### config.mk
export PLATFORM = asap7
export DESIGN_NAME = redundant_to_binary
export DESIGN_NICKNAME = d
export VERILOG_FILES = /design/src/rtl/redundant_to_binary.sv
export SDC_FILE = /design/constraint.sdc
export NUM_CORES = 1
export LEC_CHECK = 0
export ABC_AREA = 1
export BUFFER_PORTS_ARGS = -buffer_cell BUFx2_ASAP7_75t_R
export CAP_MARGIN = 20
export CORE_MARGIN = 0.75
export CORE_UTILIZATION = 40
export CORNER = TC
export CTS_CLUSTER_SIZE = 25
export DETAILED_ROUTE_END_ITERATION = 10
export SLEW_MARGIN = 25
export SYNTH_ARGS = -nofsm -noshare
export SYNTH_HDL_FRONTEND = slang
export SYNTH_SLANG_ARGS = --single-unit
### constraint.sdc
# times in ps, capacitances in fF
create_clock -name i_clk -period 600 [get_ports i_clk]
set_input_delay 120 -clock i_clk [delete_from_list [all_inputs] [get_ports i_clk]]
set_output_delay 120 -clock i_clk [all_outputs]
set_load 1 [all_outputs]
### src/rtl/redundant_to_binary.sv
// Serial normaliser: takes NUM_ELEMENTS redundant coefficients (weight 2^(WORD_LEN*i))
// and streams canonical WORD_LEN-bit words LSW first, resolving one carry per beat.
module redundant_to_binary #(
    parameter int NUM_ELEMENTS = 33,
    parameter int DSP_BIT_LEN  = 17,
    parameter int WORD_LEN     = 16,
    localparam int CARRY_LEN   = DSP_BIT_LEN - WORD_LEN + 1,
    localparam int IDX_LEN     = (NUM_ELEMENTS > 1) ? $clog2(NUM_ELEMENTS) : 1
) (
    input  logic                                    i_clk,
    input  logic                                    i_rst_n,
    input  logic                                    i_val,
    output logic                                    o_rdy,
    input  logic [NUM_ELEMENTS-1:0][DSP_BIT_LEN-1:0] i_dat,
    output logic                                    o_val,
    input  logic                                    i_rdy,
    output logic [WORD_LEN-1:0]                     o_word,
    output logic [IDX_LEN-1:0]                      o_idx,
    output logic                                    o_last,
    output logic [CARRY_LEN-1:0]                    o_carry,
    output logic                                    o_state
);

    // Handshake: an input operand moves on i_val && o_rdy; an output word moves on
    // o_val && i_rdy. While a side waits, the offering side holds its payload stable.
    typedef enum logic {
        S_IDLE   = 1'b0,
        S_STREAM = 1'b1
    } state_t;

    state_t                                   state_q, state_d;
    logic [NUM_ELEMENTS-1:0][DSP_BIT_LEN-1:0] store_q, store_d;
    logic [CARRY_LEN-1:0]                     carry_q, carry_d;
    logic                                     o_rdy_q, o_rdy_d;
    logic                                     o_val_q, o_val_d;
    logic [WORD_LEN-1:0]                      o_word_q, o_word_d;
    logic [IDX_LEN-1:0]                       o_idx_q, o_idx_d;
    logic                                     o_last_q, o_last_d;
    logic [CARRY_LEN-1:0]                     o_carry_q, o_carry_d;

    logic [IDX_LEN-1:0]                       nxt_idx;
    logic [DSP_BIT_LEN:0]                     sum;

    assign nxt_idx = o_idx_q + 1'b1;
    assign sum     = {1'b0, store_q[nxt_idx]} + (DSP_BIT_LEN+1)'(carry_q);

    always_comb begin
        state_d   = state_q;
        store_d   = store_q;
        carry_d   = carry_q;
        o_rdy_d   = o_rdy_q;
        o_val_d   = o_val_q;
        o_word_d  = o_word_q;
        o_idx_d   = o_idx_q;
        o_last_d  = o_last_q;
        o_carry_d = o_carry_q;
        case (state_q)
            S_IDLE: begin
                o_rdy_d = 1'b1;
                o_val_d = 1'b0;
                if (i_val && o_rdy_q) begin
                    store_d   = i_dat;
                    o_word_d  = i_dat[0][WORD_LEN-1:0];
                    carry_d   = CARRY_LEN'(i_dat[0][DSP_BIT_LEN-1:WORD_LEN]);
                    o_idx_d   = '0;
                    o_last_d  = (NUM_ELEMENTS == 1);
                    o_carry_d = (NUM_ELEMENTS == 1) ? carry_d : '0;
                    o_val_d   = 1'b1;
                    o_rdy_d   = 1'b0;
                    state_d   = S_STREAM;
                end
            end
            S_STREAM: begin
                if (o_val_q && i_rdy) begin
                    if (o_last_q) begin
                        o_val_d   = 1'b0;
                        o_last_d  = 1'b0;
                        o_carry_d = '0;
                        o_rdy_d   = 1'b1;
                        state_d   = S_IDLE;
                    end else begin
                        o_word_d  = sum[WORD_LEN-1:0];
                        carry_d   = sum[DSP_BIT_LEN:WORD_LEN];
                        o_idx_d   = nxt_idx;
                        o_last_d  = (nxt_idx == IDX_LEN'(NUM_ELEMENTS-1));
                        // The final carry is only exposed alongside the top word.
                        o_carry_d = o_last_d ? carry_d : '0;
                    end
                end
            end
            default: state_d = S_IDLE;
        endcase
    end

    always_ff @(posedge i_clk or negedge i_rst_n) begin
        if (!i_rst_n) begin
            state_q   <= S_IDLE;
            store_q   <= '0;
            carry_q   <= '0;
            o_rdy_q   <= 1'b0;
            o_val_q   <= 1'b0;
            o_word_q  <= '0;
            o_idx_q   <= '0;
            o_last_q  <= 1'b0;
            o_carry_q <= '0;
        end else begin
            state_q   <= state_d;
            store_q   <= store_d;
            carry_q   <= carry_d;
            o_rdy_q   <= o_rdy_d;
            o_val_q   <= o_val_d;
            o_word_q  <= o_word_d;
            o_idx_q   <= o_idx_d;
            o_last_q  <= o_last_d;
            o_carry_q <= o_carry_d;
        end
    end

    assign o_rdy   = o_rdy_q;
    assign o_val   = o_val_q;
    assign o_word  = o_word_q;
    assign o_idx   = o_idx_q;
    assign o_last  = o_last_q;
    assign o_carry = o_carry_q;
    assign o_state = state_q;

endmodule
==> flow_results.org, run 1 <==
** Status
- Result of the run :: finished clean

** Global routing
- Across every metal layer, demand over resource in global routing totals ~14%.
- The first global-routing pass estimated ~20000 um of wire.
- The number of global-route vias before repair came to between 30000 and 40000.
- Summed over all layers, the global routing overflow is 0.
- Maximum number of pins on one net before global-route repair :: approximately 180

** Floorplan
- The die is ~35 um tall.
- Initial core utilization :: roughly two fifths
- Total die area :: between 1000 and 1500 um^2
- The floorplan step set the die width to between 30 and 40 um.
- Number of core rows :: approximately 120
- The core region is around 1100 um^2.
- Pin placement for this block handled 593 I/O pins.

** Setup path
- The critical path goes through BUFx6f > INVx4 > BUFx3 > OR3x1 > AOI221x1 > OAI21x1 > OA21x2 > OA22x2 > FAx1 > INVx1 > AOI21x1 > NAND3x1 > NOR2x1 > OR2x2 > AOI21x1 > OAI22x1.
- STA classifies the critical path startpoint as a register.
- Buffer and inverter count on the worst path :: 4
- The worst setup path is of the reg -> reg kind.
- At the worst endpoint, the arrival time is around 650 ps.
- Crit-path max FO :: 28
- CP top delay family :: compound AO/OA/AOI/OAI gates
- Worst Setup End Kind :: register
- Among the stages of the critical path, the cell type that occurs most often is AOI21x1_ASAP7_75t_R.
- Required time at the worst-slack endpoint :: around 670 ps
- The largest single stage delay on the critical path is ~77 ps.
- On the critical path, the stage with the largest delay is an instance of DFFASRHQNx1_ASAP7_75t_R.

** STA
- Worst hold slack across all endpoints :: 31.7 ps
- At the pin with the least slew margin, the transition time is between 200 and 300 ps.
- Across the routed clock network, the largest skew measured is between 10 and 15 ps.
- Number of pins with negative max-slew slack in the final report :: 0
- Final setup viols :: 0
- Setup TNS Final :: 0 ps
- The final critical path takes up 96.8% of the cycle.
- Max frequency :: 1720 MHz
- Headroom to the max-slew limit came out at 20.5%.
- The hold violation total from the final report came to 0.
- After layout, the worst setup slack is approximately 19 ps.
- Post-layout min period :: a little under 600 ps
- RSZ-0062 raised after global routing :: no

** Placed design
- Half-perimeter wire length after detailed placement :: 10900 um
- Port buffering added just under 600 buffers.
- Setup Slack @ Placement :: about 22 ps
- Final GP Congestion :: roughly 0.60

** Final layout
- Final antenna diode count :: 0
- Relative to the synthesized area, the layout overhead comes to 19.1%.
- Most used cells in the layout excluding fill and tap cells :: NOR2x1_ASAP7_75t_R (731), BUFx2_ASAP7_75t_R (600), AO21x1_ASAP7_75t_R (597)
- Leaving out fill and tap cells, the most frequent cell in the layout is NOR2x1_ASAP7_75t_R.
- The post-route netlist has between 20 and 25% of its cells at a drive strength greater than 1.
- Net count of the finished layout :: 4720

** Clocking
- CTS sink cnt :: between 500 and 600
- Buffers inserted during clock tree synthesis total 36.
- In this run the number of H-tree levels came out at 2.
- Hold repair after CTS inserted 0 buffers.
- CTS tree :: built
- Root cell of the clock tree :: BUFx8_ASAP7_75t_R
- Clock-pin slew was measured on the worst setup and hold paths at 17 ps.
- Clock insertion delay at the later pin of the skew report :: around 100 ps
- The clock passes through at most 3 buffers.

** Drt
- Summing over every cut layer, the via total after detailed routing is approximately 34000.
- For this run, design rule violations remaining after detail routing come to 0.
- Routed wire length per instance :: between 3 and 4 um
- Routed Antenna Nets :: 0
- Wirelength, routed :: around 14000 um
- Using the TritonRoute via totals, the vias-per-cell ratio works out to approximately 7.6.
- Detailed router's first-iteration violation count :: 948
- First-pass detailed-route iteration total :: 4

** Power and ir drop
- Peak ir drop on the vdd network :: between 2 and 2.5 mV
- Sequential cells burn 48.8% of the power.
- Switching component of the power :: 526 uW
- Logic pwr share :: 6.6%
- Pwr per Cell Area :: approximately 3700 nW/um^2
- Part of the power in the clock network :: 44.6%
- Internal power consumption :: approximately 1500 uW
- Leakage power summed over all cells :: 0.469 uW
- Of the total power, the share spent switching nets is about a quarter.
- Total chip power :: 2010 uW

** Logic synthesis
- After synthesis, flip-flops and latches occupy about 50% of the total area.
- Area share of the largest cell type after synthesis :: 49.2%
- The synthesized netlist contains 36 unique library cells.
- The synthesized netlist devotes 0.317% of its cell area to XOR and XNOR gates.
- Top cells by area in the synthesized netlist :: DFFASRHQNx1_ASAP7_75t_R (49%), NOR2x1_ASAP7_75t_R (14%), AO21x1_ASAP7_75t_R (11%)
- Fraction of registers with async set/reset :: between 90% and 100%
- Adder-Cell Fraction of Synth Area :: less than 1%
- Summed over all instances, the cell type with the most area after synthesis is DFFASRHQNx1_ASAP7_75t_R.
- In this run the mean area of a mapped cell was 0.148 um^2.
- Synthesized area :: around 460 um^2
- The synthesized design contains 591 register bits.
- Fraction of the mapped netlist area in compound gates :: 25.5%
- Cells after Synth :: between 3000 and 4000
- After Yosys synthesis, and, or, nand and nor cells account for roughly a fifth of the synthesized area.
- Warnings from Yosys :: 1
- Predominant post-synthesis flop cell :: DFFASRHQNx1_ASAP7_75t_R
- By area, the combinational part of the netlist is dominated by compound AO/OA/AOI/OAI gates.

** Worst hold path
- Path type of the worst min-delay path :: in -> async

** Flow run
- Max-cap violations in this run came to 0.
[state kept, by name, indices dropped and copies added, names as in the netlist]
name	count
o_carry	2
o_idx	6
o_last	1
store_q	561
carry_q	2
o_word	16
o_state	1
o_rdy	1
o_val	1
[final timing paths]
| check | startpoint | cells after the start | slack (ps) | to |
|---|---|---|---|---|
| max in group asynchronous | i_rst_n | 3 | 395 | store_q[296] |
| setup reg to reg | o_idx[0] | 16 | 19 | o_word[9] |
| hold / removal | i_rst_n | 1 | 32 | store_q[83] |
| min in group i_clk | i_dat[265] | 2 | 36 | store_q[265] |
| setup / recovery | o_idx[0] | 16 | 19 | o_word[9] |
| hold reg to reg | o_word[5] | 1 | 62 | o_word[5] |
[layout make-up]
class                           count  area [um^2]
Tie cell                          591         25.9
Sequential cell                   591          224
Inverter                          149         6.68
Timing Repair Buffer              681         55.0
Multi-Input combinational cell   2104          208
Tap cell                          311         9.07
Clock inverter                     14         1.60
Clock buffer                       50         12.6
Fill cell                        6088          586
[cells by family after synthesis]
logic type      after synthesis
other cells                   1
compound gates             1098
xor+xnor                      9
flops                       591
buf+inv                     382
simple gates                996
fa+ha+maj                     1
[metrics by stage]
stage	util (%)	cell area (um^2)	std cells
2_1_floorplan	-	481	3668
3_3_place_gp	46.6	525	4418
3_5_place_dp	46.6	525	4418
4_1_cts	47.8	539	4482
5_1_grt	48.1	542	4491
6_report	48.1	542	4491
[per-layer routing]
layer,vias to the layer above,GRT usage (%),wire (um)
M1,11900,-,-
M2,19400,31.5,5140
M3,2448,26.7,6800
M4,489,5.07,1750
M5,4,4.00,676
M6,2,0,0
M7,-,0,7
[Yosys cell counts, drive strengths merged (3+ instances only)]
cell	count
NOR3	16
AOI22	76
NAND3	15
OA211	3
OAI21	139
AND3	23
BUF	233
DFFASRHQN	591
AO22	30
INV	149
OR3	51
AO21	597
NAND2	126
OR2	6
NOR2	737
AOI221	3
AO32	3
XOR2	8
OAI22	48
OA22	28
OA21	31
AND2	21
AO221	3
AOI21	126
AOI211	11
[power groups by stage]
| stage | clock, uW | combinational [uW] | sequential [uW] |
|---|---|---|---|
| finish | 895 | 133 | 981 |
| global route | 934 | 141 | 979 |
| CTS | 902 | 129 | 982 |
| detailed placement | 0 | 129 | 1010 |
| global placement | 0 | 130 | 1010 |
| floorplan | 0 | 26.3 | 1010 |
[repair_timing]
| item | CTS | global route |
|---|---|---|
| gates resized for setup | 0 | 1 |
| setup buffers | 0 | 2 |
| setup endpoints to repair | 0 | 7 |
Note: power is estimated with default switching activity, not from simulation.
==> run 2, diff against run 1 <==
- ABC_AREA: 1 -> 0
==> flow_results.org, run 2 <==
** STA
- Setup TNS Final :: -33.0 ps (was 0 ps)
- Final worst setup slack :: -10.1 ps (was 18.9 ps)
- Share of the clock period used by the worst path :: 102% (was 96.8%)
- The worst-case headroom to the max-slew limit is 35.0% (was 20.5%).
- Worst hold slack across all endpoints :: 30.3 ps (was 31.7 ps)
- Final setup viols :: 5 (was 0)
- RSZ-0062 raised after global routing: yes (was no).
- The minimum clock period after layout was 610 ps (was 581 ps).
- Hold Vio Cnt, Final :: 0 (unchanged)
- The clock skew came to 12.5 ps (was 12.7 ps).
- Number of pins with negative max-slew slack in the final report :: 0 (unchanged)
- The maximum clock rate was 1640 MHz (was 1720 MHz).
- The slew of the pin with the lowest slew margin was 208 ps (was 255 ps).

** Floorplan
- Number of core rows :: 120 (was 124)
- Floorplan die width :: 34.2 um (was 35.2 um)
- Height of the die :: 34.2 um (was 35.2 um)
- The boundary pin count came to 593 (unchanged).
- The floorplan core area was 1060 um^2 (was 1130 um^2).
- The total die area is 1170 um^2 (was 1240 um^2).
- The initial core utilization was 40.5% (was 40.4%).

** Setup path
- The kind of capture point of the worst setup path was a register (unchanged).
- The number of buffer and inverter instances along the worst setup path is 4 (unchanged).
- Slowest CP cell :: DFFASRHQNx1_ASAP7_75t_R (unchanged)
- The endpoint arrival time on the critical path is 683 ps (was 651 ps).
- The biggest fanout along the worst timing path is 5 (was 28).
- The largest stage delay on the critical path was 67 ps (was 77 ps).
- Required time at the worst-slack endpoint :: 673 ps (was 670 ps)
- The startpoint-to-endpoint class of the critical path was reg -> reg (unchanged).
- Crit path launch type :: register (unchanged)
- The dominant delay contributor by cell family on the critical path was compound AO/OA/AOI/OAI gates (unchanged).
- Critical path, cell by cell :: BUFx6f > BUFx6f > INVx5 > AO21x1 > OA22x2 > OA211x2 > OR3x1 > OA211x2 > OA33x2 > OR2x2 > FAx1 > INVx1 > AOI221x1 > AND5x2 > AND4x2 > AND4x1 > XOR2x1 > OA222x2 (was BUFx6f > INVx4 > BUFx3 > OR3x1 > AOI221x1 > OAI21x1 > OA21x2 > OA22x2 > FAx1 > INVx1 > AOI21x1 > NAND3x1 > NOR2x1 > OR2x2 > AOI21x1 > OAI22x1)

** Placed design
- The count of placed standard cells including taps was 4157 (was 4418).
- The number of port buffers is 592 (unchanged).
- Half-perimeter wire length after detailed placement :: 11000 um (was 10900 um)
- Final GP Congestion :: 0.636 (was 0.602)

** Final layout
- Net count of the finished layout :: 4466 (was 4720)
- The number of antenna repair diodes is 0 (unchanged).
- Ratio of cells with drive above 1 in the final layout :: 30.6% (was 20.5%)
- The register with the most flip-flops was store_q (unchanged).
- Flip-flop count of the largest register after layout :: 561 (unchanged)
- Fillers :: 5622 (was 6088)
- Number of standard cells in the final layout excluding fillers :: 4229 (was 4491)
- Final core utilization :: 49.1% (was 48.1%)
- The most common cell after layout, fill and taps aside was AO21x1_ASAP7_75t_R (was NOR2x1_ASAP7_75t_R).
- Area grow syn2layout :: 21.3% (was 19.1%)
- Most used cells in the layout excluding fill and tap cells :: AO21x1_ASAP7_75t_R (659), BUFx2_ASAP7_75t_R (592), DFFASRHQNx1_ASAP7_75t_R (591), TIEHIx1_ASAP7_75t_R (591), NOR2x1_ASAP7_75t_R (549) (was NOR2x1_ASAP7_75t_R (731), BUFx2_ASAP7_75t_R (600), AO21x1_ASAP7_75t_R (597))

** Logic synthesis
- The share of synthesized area occupied by flip-flops and latches was 52.3% (was 49.2%).
- Predominant post-synthesis flop cell :: DFFASRHQNx1_ASAP7_75t_R (unchanged)
- Warnings from Yosys :: 1 (unchanged)
- Fraction of registers with async set/reset :: 100% (unchanged)
- Leading cell type by number of instances after synthesis :: AO21x1_ASAP7_75t_R (was NOR2x1_ASAP7_75t_R)
- Cells after Synth :: 2781 (was 3078)
- The count of unique library cells instantiated by Yosys came to 44 (was 36).
- Per-instance average area after synthesis :: 0.154 um^2 (was 0.148 um^2)
- Top cells by area in the synthesized netlist: DFFASRHQNx1_ASAP7_75t_R (52%), AO21x1_ASAP7_75t_R (13%), NOR2x1_ASAP7_75t_R (11%) (was DFFASRHQNx1_ASAP7_75t_R (49%), NOR2x1_ASAP7_75t_R (14%), AO21x1_ASAP7_75t_R (11%)).
- The number of synthesized register bits is 591 (unchanged).
- The total standard cell area after synthesis came to 428 um^2 (was 456 um^2).
- The top cell type's share of synthesized area came to 52.3% (was 49.2%).
- Commonest cells post-synth: AO21x1_ASAP7_75t_R (659), DFFASRHQNx1_ASAP7_75t_R (591), NOR2x1_ASAP7_75t_R (549) (was NOR2x1_ASAP7_75t_R (732), AO21x1_ASAP7_75t_R (597), DFFASRHQNx1_ASAP7_75t_R (591)).
- The dominant cell type by area after synthesis is DFFASRHQNx1_ASAP7_75t_R (unchanged).

** Drt
- The M2 wire length was 5340 um (was 5140 um).
- Avg Vias per Cell :: 7.94 (was 7.61)
- Total DRC errors in the routed layout :: 0 (unchanged)
- The total length of routed wires is 14300 um (was 14400 um).
- First-pass detailed-route iteration total :: 6 (was 4)
- Detail Route M3 WL :: 6520 um (was 6800 um)
- The M4 wirelength from detailed routing came to 1870 um (was 1750 um).
- Routed wire length per instance :: 3.37 um (was 3.20 um)
- The first-iteration detailed-routing DRC count came to 1152 (was 948).
- Routed vias :: 33600 (was 34200)
- Routed Antenna Nets :: 0 (unchanged)

** Clocking
- The CTS tree was built (unchanged).
- Number of CTS-inserted buffers :: 36 (unchanged)
- The depth of the CTS H-tree came to 2 (unchanged).
- The cell at the root of the clock tree was BUFx8_ASAP7_75t_R (unchanged).
- The count of hold buffers inserted by post-cts repair came to 0 (unchanged).
- Number of buffers on the longest clock path :: 3 (unchanged)
- Clock insertion delay at the later pin of the skew report :: 101 ps (was 103 ps)
- The number of sinks driven by the clock tree came to 591 (unchanged).
- The clock slew at the register clock pins of the worst setup and hold paths came to 18 ps (was 17 ps).

** Global routing
- Maximum number of pins on one net before global-route repair :: 117 (was 184)
- Via count of the first global-routing pass :: 28800 (was 30000)
- The total overflow reported by the global router is 0 (unchanged).
- The overall fraction of global-route tracks in use came to 14.0% (was 13.7%).
- Global-route wire length before repair :: 19600 um (was 20000 um)

** Power and ir drop
- Leakage power summed over all cells :: 0.343 uW (was 0.469 uW)
- Peak ir drop on the vdd network :: 5.93 mV (was 2.32 mV)
- Pwr per Cell Area :: 12100 nW/um^2 (was 3700 nW/um^2)
- Total chip power :: 6270 uW (was 2010 uW)

** Flow run
- The count of maximum capacitance violations was 0 (unchanged).

** Status
- Result of the run: finished with violations (was finished clean).
- Violations in the final reports :: negative setup slack

** Worst hold path
- Path type of the worst min-delay path :: in -> async (unchanged)
## run 2: layer usage
layer / global-route usage (%) / vias to the layer above / part of all wire [%]
M7: 0 / - / 0
M5: 3.37 / 6 / 3.7
M4: 4.74 / 445 / 13
M3: 26.4 / 2797 / 46
M6: 0 / 0 / 0.021
M2: 34.8 / 19100 / 37
M1: - / 11300 / -
## run 2: what timing repair did
action	CTS	global route
endpoints found under the setup margin	5	9
resized for setup	9	1
endpoints found under the hold margin	0	0
setup buffers	5	0
pin swaps	3	0
## run 2: final timing paths
path,start,end,slack (ps),cells past startpoint
min in group i_clk,i_dat[277],store_q[277],37,2
worst max register to register,o_idx[1],o_word[14],-10,18
max in group asynchronous,i_rst_n,store_q[461],402,2
worst min-delay path,i_rst_n,store_q[339],30,1
worst max-delay path,o_idx[1],o_word[14],-10,18
worst min register to register,store_q[12],store_q[12],59,1
## run 2: area by class of cell
class	count	area [um^2]	share of cell area, %
Multi-Input combinational cell	1905	185	35.6
Clock inverter	20	2.42	0.466
Sequential cell	591	224	43.1
Tie cell	591	25.9	4.98
Clock buffer	46	12.7	2.45
Timing Repair Buffer	724	58.4	11.2
Tap cell	301	8.78	1.69
Inverter	51	2.33	0.449
## run 2: power breakdown
part	switching [uW]	internal (uW)
Combinational	1310	1530
Clock	452	465
Sequential	534	1980
## run 2: cells by family (layout without fill, tap and decap cells)
| group | after synthesis | in the layout | synth area share, % |
|---|---|---|---|
| AOI/OAI and AO/OA | 1038 | 1038 | 24.8 |
| xor gates and xnor gates | 19 | 19 | 0.722 |
| adders and majority gates | 1 | 1 | 0.0476 |
| buffers and inverters | 284 | 841 | 4.56 |
| DFF | 591 | 591 | 52.3 |
| other | 1 | 591 | 0.0102 |
| and+or+nand+nor | 847 | 847 | 17.5 |
## run 2: stage by stage
stage | setup slack [ps] | instance area [um^2]
after floorplan | -55.9 | 456
final | -10.1 | 520
after global placement | 1.48 | 503
after CTS | -5.25 | 519
after detailed placement | -1.43 | 503
after global routing | -27.4 | 520
==> run 3, diff against run 2 <==
- CELL_PAD_IN_SITES_DETAIL_PLACEMENT: default -> 0
- CELL_PAD_IN_SITES_GLOBAL_PLACEMENT: default -> 2
- CORE_UTILIZATION: 40 -> 35
- PLACE_DENSITY_LB_ADDON: default -> 0.1
==> flow_results.org, run 3 (same netlist as run 2, synthesis figures left out) <==
** Global routing
- Maximum number of pins on one net before global-route repair :: 152 (was 117)
- Tot GR Track Use :: 13.3% (was 14.0%)
- Residual overflow from global routing :: 0 (unchanged)
- Global-route wire length before repair :: 20900 um (was 19600 um)
- The number of global-route vias before repair is 29000 (was 28800).

** Clocking
- Clock-pin transition on the worst setup and hold timing paths :: 19 ps (was 18 ps)
- The count of hold buffers inserted by post-cts repair came to 0 (unchanged).
- Root cell of the clock tree :: BUFx8_ASAP7_75t_R (unchanged)
- CTS sink cnt :: 591 (unchanged)
- Number of CTS-inserted buffers :: 37 (was 36)
- Number of buffers on the longest clock path :: 3 (unchanged)
- The depth of the CTS H-tree came to 2 (unchanged).
- The clock insertion delay at the later pin of the skew report is 101 ps (about the same).
- The CTS tree was built (unchanged).

** Setup path
- The number of buffer and inverter instances along the worst setup path was 4 (unchanged).
- Worst path arrival time :: 690 ps (was 683 ps)
- Reg-to-Reg End :: o_word[14] (unchanged)
- Internal reg-to-reg setup slack :: -14 ps (was -10 ps)
- CP top delay family :: simple AND/OR/NAND/NOR gates (was compound AO/OA/AOI/OAI gates)
- The worst-case reg-to-reg path depth came to 18 (unchanged).
- Critical path, cell by cell :: BUFx6f > BUFx12f > BUFx4f > AND2x2 > AO21x1 > OA22x2 > OA211x2 > OR3x1 > AND3x1 > OA33x2 > FAx1 > INVx1 > AOI221x1 > AND5x2 > AND4x2 > AND4x1 > XOR2x1 > OA222x2 (was BUFx6f > BUFx6f > INVx5 > AO21x1 > OA22x2 > OA211x2 > OR3x1 > OA211x2 > OA33x2 > OR2x2 > FAx1 > INVx1 > AOI221x1 > AND5x2 > AND4x2 > AND4x1 > XOR2x1 > OA222x2)
- The largest stage delay on the critical path came to 68 ps (was 67 ps).
- Slowest CP cell :: DFFASRHQNx1_ASAP7_75t_R (unchanged)
- The kind of capture point of the worst setup path was a register (unchanged).
- Crit path launch type :: register (unchanged)
- Crit path depth :: 18 (unchanged)
- Crit-path max FO :: 7 (was 5)
- The data required time of the critical path came to 676 ps (was 673 ps).
- The reg-to-reg startpoint is o_idx[1] (unchanged).
- The startpoint-to-endpoint class of the critical path is reg -> reg (unchanged).
- Capture point of the critical path :: o_word[14] (unchanged)
- The beginning of the critical path was o_idx[1] (unchanged).

** Status
- Result of the run: finished with violations (unchanged).
- Violations in the final reports: negative setup slack (unchanged).

** Floorplan
- The vertical die dimension is 36.5 um (was 34.2 um).
- Number of core rows :: 129 (was 120)
- Total die area :: 1330 um^2 (was 1170 um^2)
- Area of the core :: 1220 um^2 (was 1060 um^2)
- The die boundary width came to 36.5 um (was 34.2 um).
- I/O Pins :: 593 (unchanged)
- The initial core utilization came to 35.2% (was 40.5%).

** Placed design
- Half-perimeter wire length after detailed placement :: 11900 um (was 11000 um)
- The final weighted congestion in routability-driven placement came to 0.602 (was 0.636).
- The post-place setup slack was -1.39 ps (was -1.43 ps).
- The number of port buffers came to 592 (unchanged).

** STA
- Final worst setup slack :: -13.9 ps (was -10.1 ps)
- Share of the clock period used by the worst path :: 102% (about the same)
- RSZ-0062 raised after global routing: yes (unchanged).
- The hold violation total from the final report came to 0 (unchanged).
- Worst slew pin tran :: 241 ps (was 208 ps)
- The number of slew-limit violations in the final report is 0 (unchanged).
- The worst-case headroom to the max-slew limit is 24.8% (was 35.0%).
- The setup TNS after final layout came to -44.4 ps (was -33.0 ps).
- The maximum clock rate came to 1630 MHz (was 1640 MHz).
- The minimum clock period after layout came to 614 ps (was 610 ps).
- Maximum clock skew at final layout :: 10.4 ps (was 12.5 ps)
- Final setup viols :: 5 (unchanged)

** Drt
- The number of vias after detailed routing was 33700 (was 33600).
- The routed via count divided by cell count was 7.96 (was 7.94).
- The total length of routed wires was 15300 um (was 14300 um).
- The first-iteration detailed-routing DRC count came to 993 (was 1152).
- Total DRC errors in the routed layout :: 0 (unchanged)
- Routed wire length per instance :: 3.61 um (was 3.37 um)
- The number of optimization iterations in the first detailed-route pass was 4 (was 6).
- Routed Antenna Nets :: 0 (unchanged)

** Power and ir drop
- Leakage power summed over all cells :: 0.343 uW (about the same)
- The total power density per cell area is 12200 nW/um^2 (was 12100 nW/um^2).
- Peak ir drop on the vdd network :: 3.05 mV (was 5.93 mV)

** Final layout
- Final antenna diode count :: 0 (unchanged)
- The fraction of layout instances using a drive strength above 1 came to 30.4% (was 30.6%).
- The most common cell after layout, fill and taps aside is AO21x1_ASAP7_75t_R (unchanged).
- Most used cells in the layout excluding fill and tap cells: AO21x1_ASAP7_75t_R (659), BUFx2_ASAP7_75t_R (595), DFFASRHQNx1_ASAP7_75t_R (591), TIEHIx1_ASAP7_75t_R (591), NOR2x1_ASAP7_75t_R (548) (was AO21x1_ASAP7_75t_R (659), BUFx2_ASAP7_75t_R (592), DFFASRHQNx1_ASAP7_75t_R (591), TIEHIx1_ASAP7_75t_R (591), NOR2x1_ASAP7_75t_R (549)).
- Area grow syn2layout :: 21.3% (about the same)
- The number of nets in the layout was 4455 (was 4466).
- The flip-flop count of the largest register after layout came to 561 (unchanged).
- Most flops, register :: store_q (unchanged)

** Flow run
- Reported max-cap violation count :: 0 (unchanged)

** Worst hold path
- The type of the tightest min-delay check is in -> async (unchanged).
-- run 3: cell types whose count changed in the layout (fill, tap and decap cells not counted), sizes merged --
cell,before,now
INV,69,61
BUF,770,768
CKINVDC,2,0
-- run 3: routing by layer --
layer	wire length, um	track usage [%]
M2	6050	32.6
M3	7120	25.8
M4	1680	4.29
M6	0	0
M7	0	0
M5	447	2.68
-- run 3: final cells by class --
cell class                      instances  area (um^2)
Tie cell                              591         25.9
Timing Repair Buffer                  712         57.5
Clock inverter                         10         1.02
Fill cell                            6250          697
Clock buffer                           56         14.5
Sequential cell                       591          224
Tap cell                              323         9.42
Multi-Input combinational cell       1905          185
Inverter                               51         2.32
-- run 3: report_power, final --
group	leakage (uW)	internal, uW	switching, uW
registers	0.102	1980	554
clock network	0.0236	512	444
logic	0.218	1520	1310
-- run 3: through the flow --
stage	utilization (%)	instance area, um^2	power, uW	std cells	hold WS, ps
CTS	42.5	518	6290	4226	20.9
global placement	41.2	502	5330	4159	58.4
detailed placement	41.2	502	5330	4159	58.6
global route	42.7	520	6510	4239	16.6
finish	42.7	520	6320	4239	21.2
floorplan	-	456	4710	3371	54.2
-- run 3: timing repair --
action | CTS | global route
setup buffers | 1 | 11
pin swaps | 0 | 2
cloned | 0 | 0
endpoints found under the setup margin | 5 | 9
resized for setup | 6 | 3
-- run 3: how the worst min path moves through the flow --
stage                 from      endpoint  slack, ps
2_1_floorplan  store_q[12]   store_q[12]         54
4_1_cts            i_rst_n  store_q[390]         21
3_3_place_gp   store_q[12]   store_q[12]         58
3_5_place_dp   store_q[12]   store_q[12]         59
5_1_grt            i_rst_n  store_q[390]         17
6_report           i_rst_n  store_q[390]         21
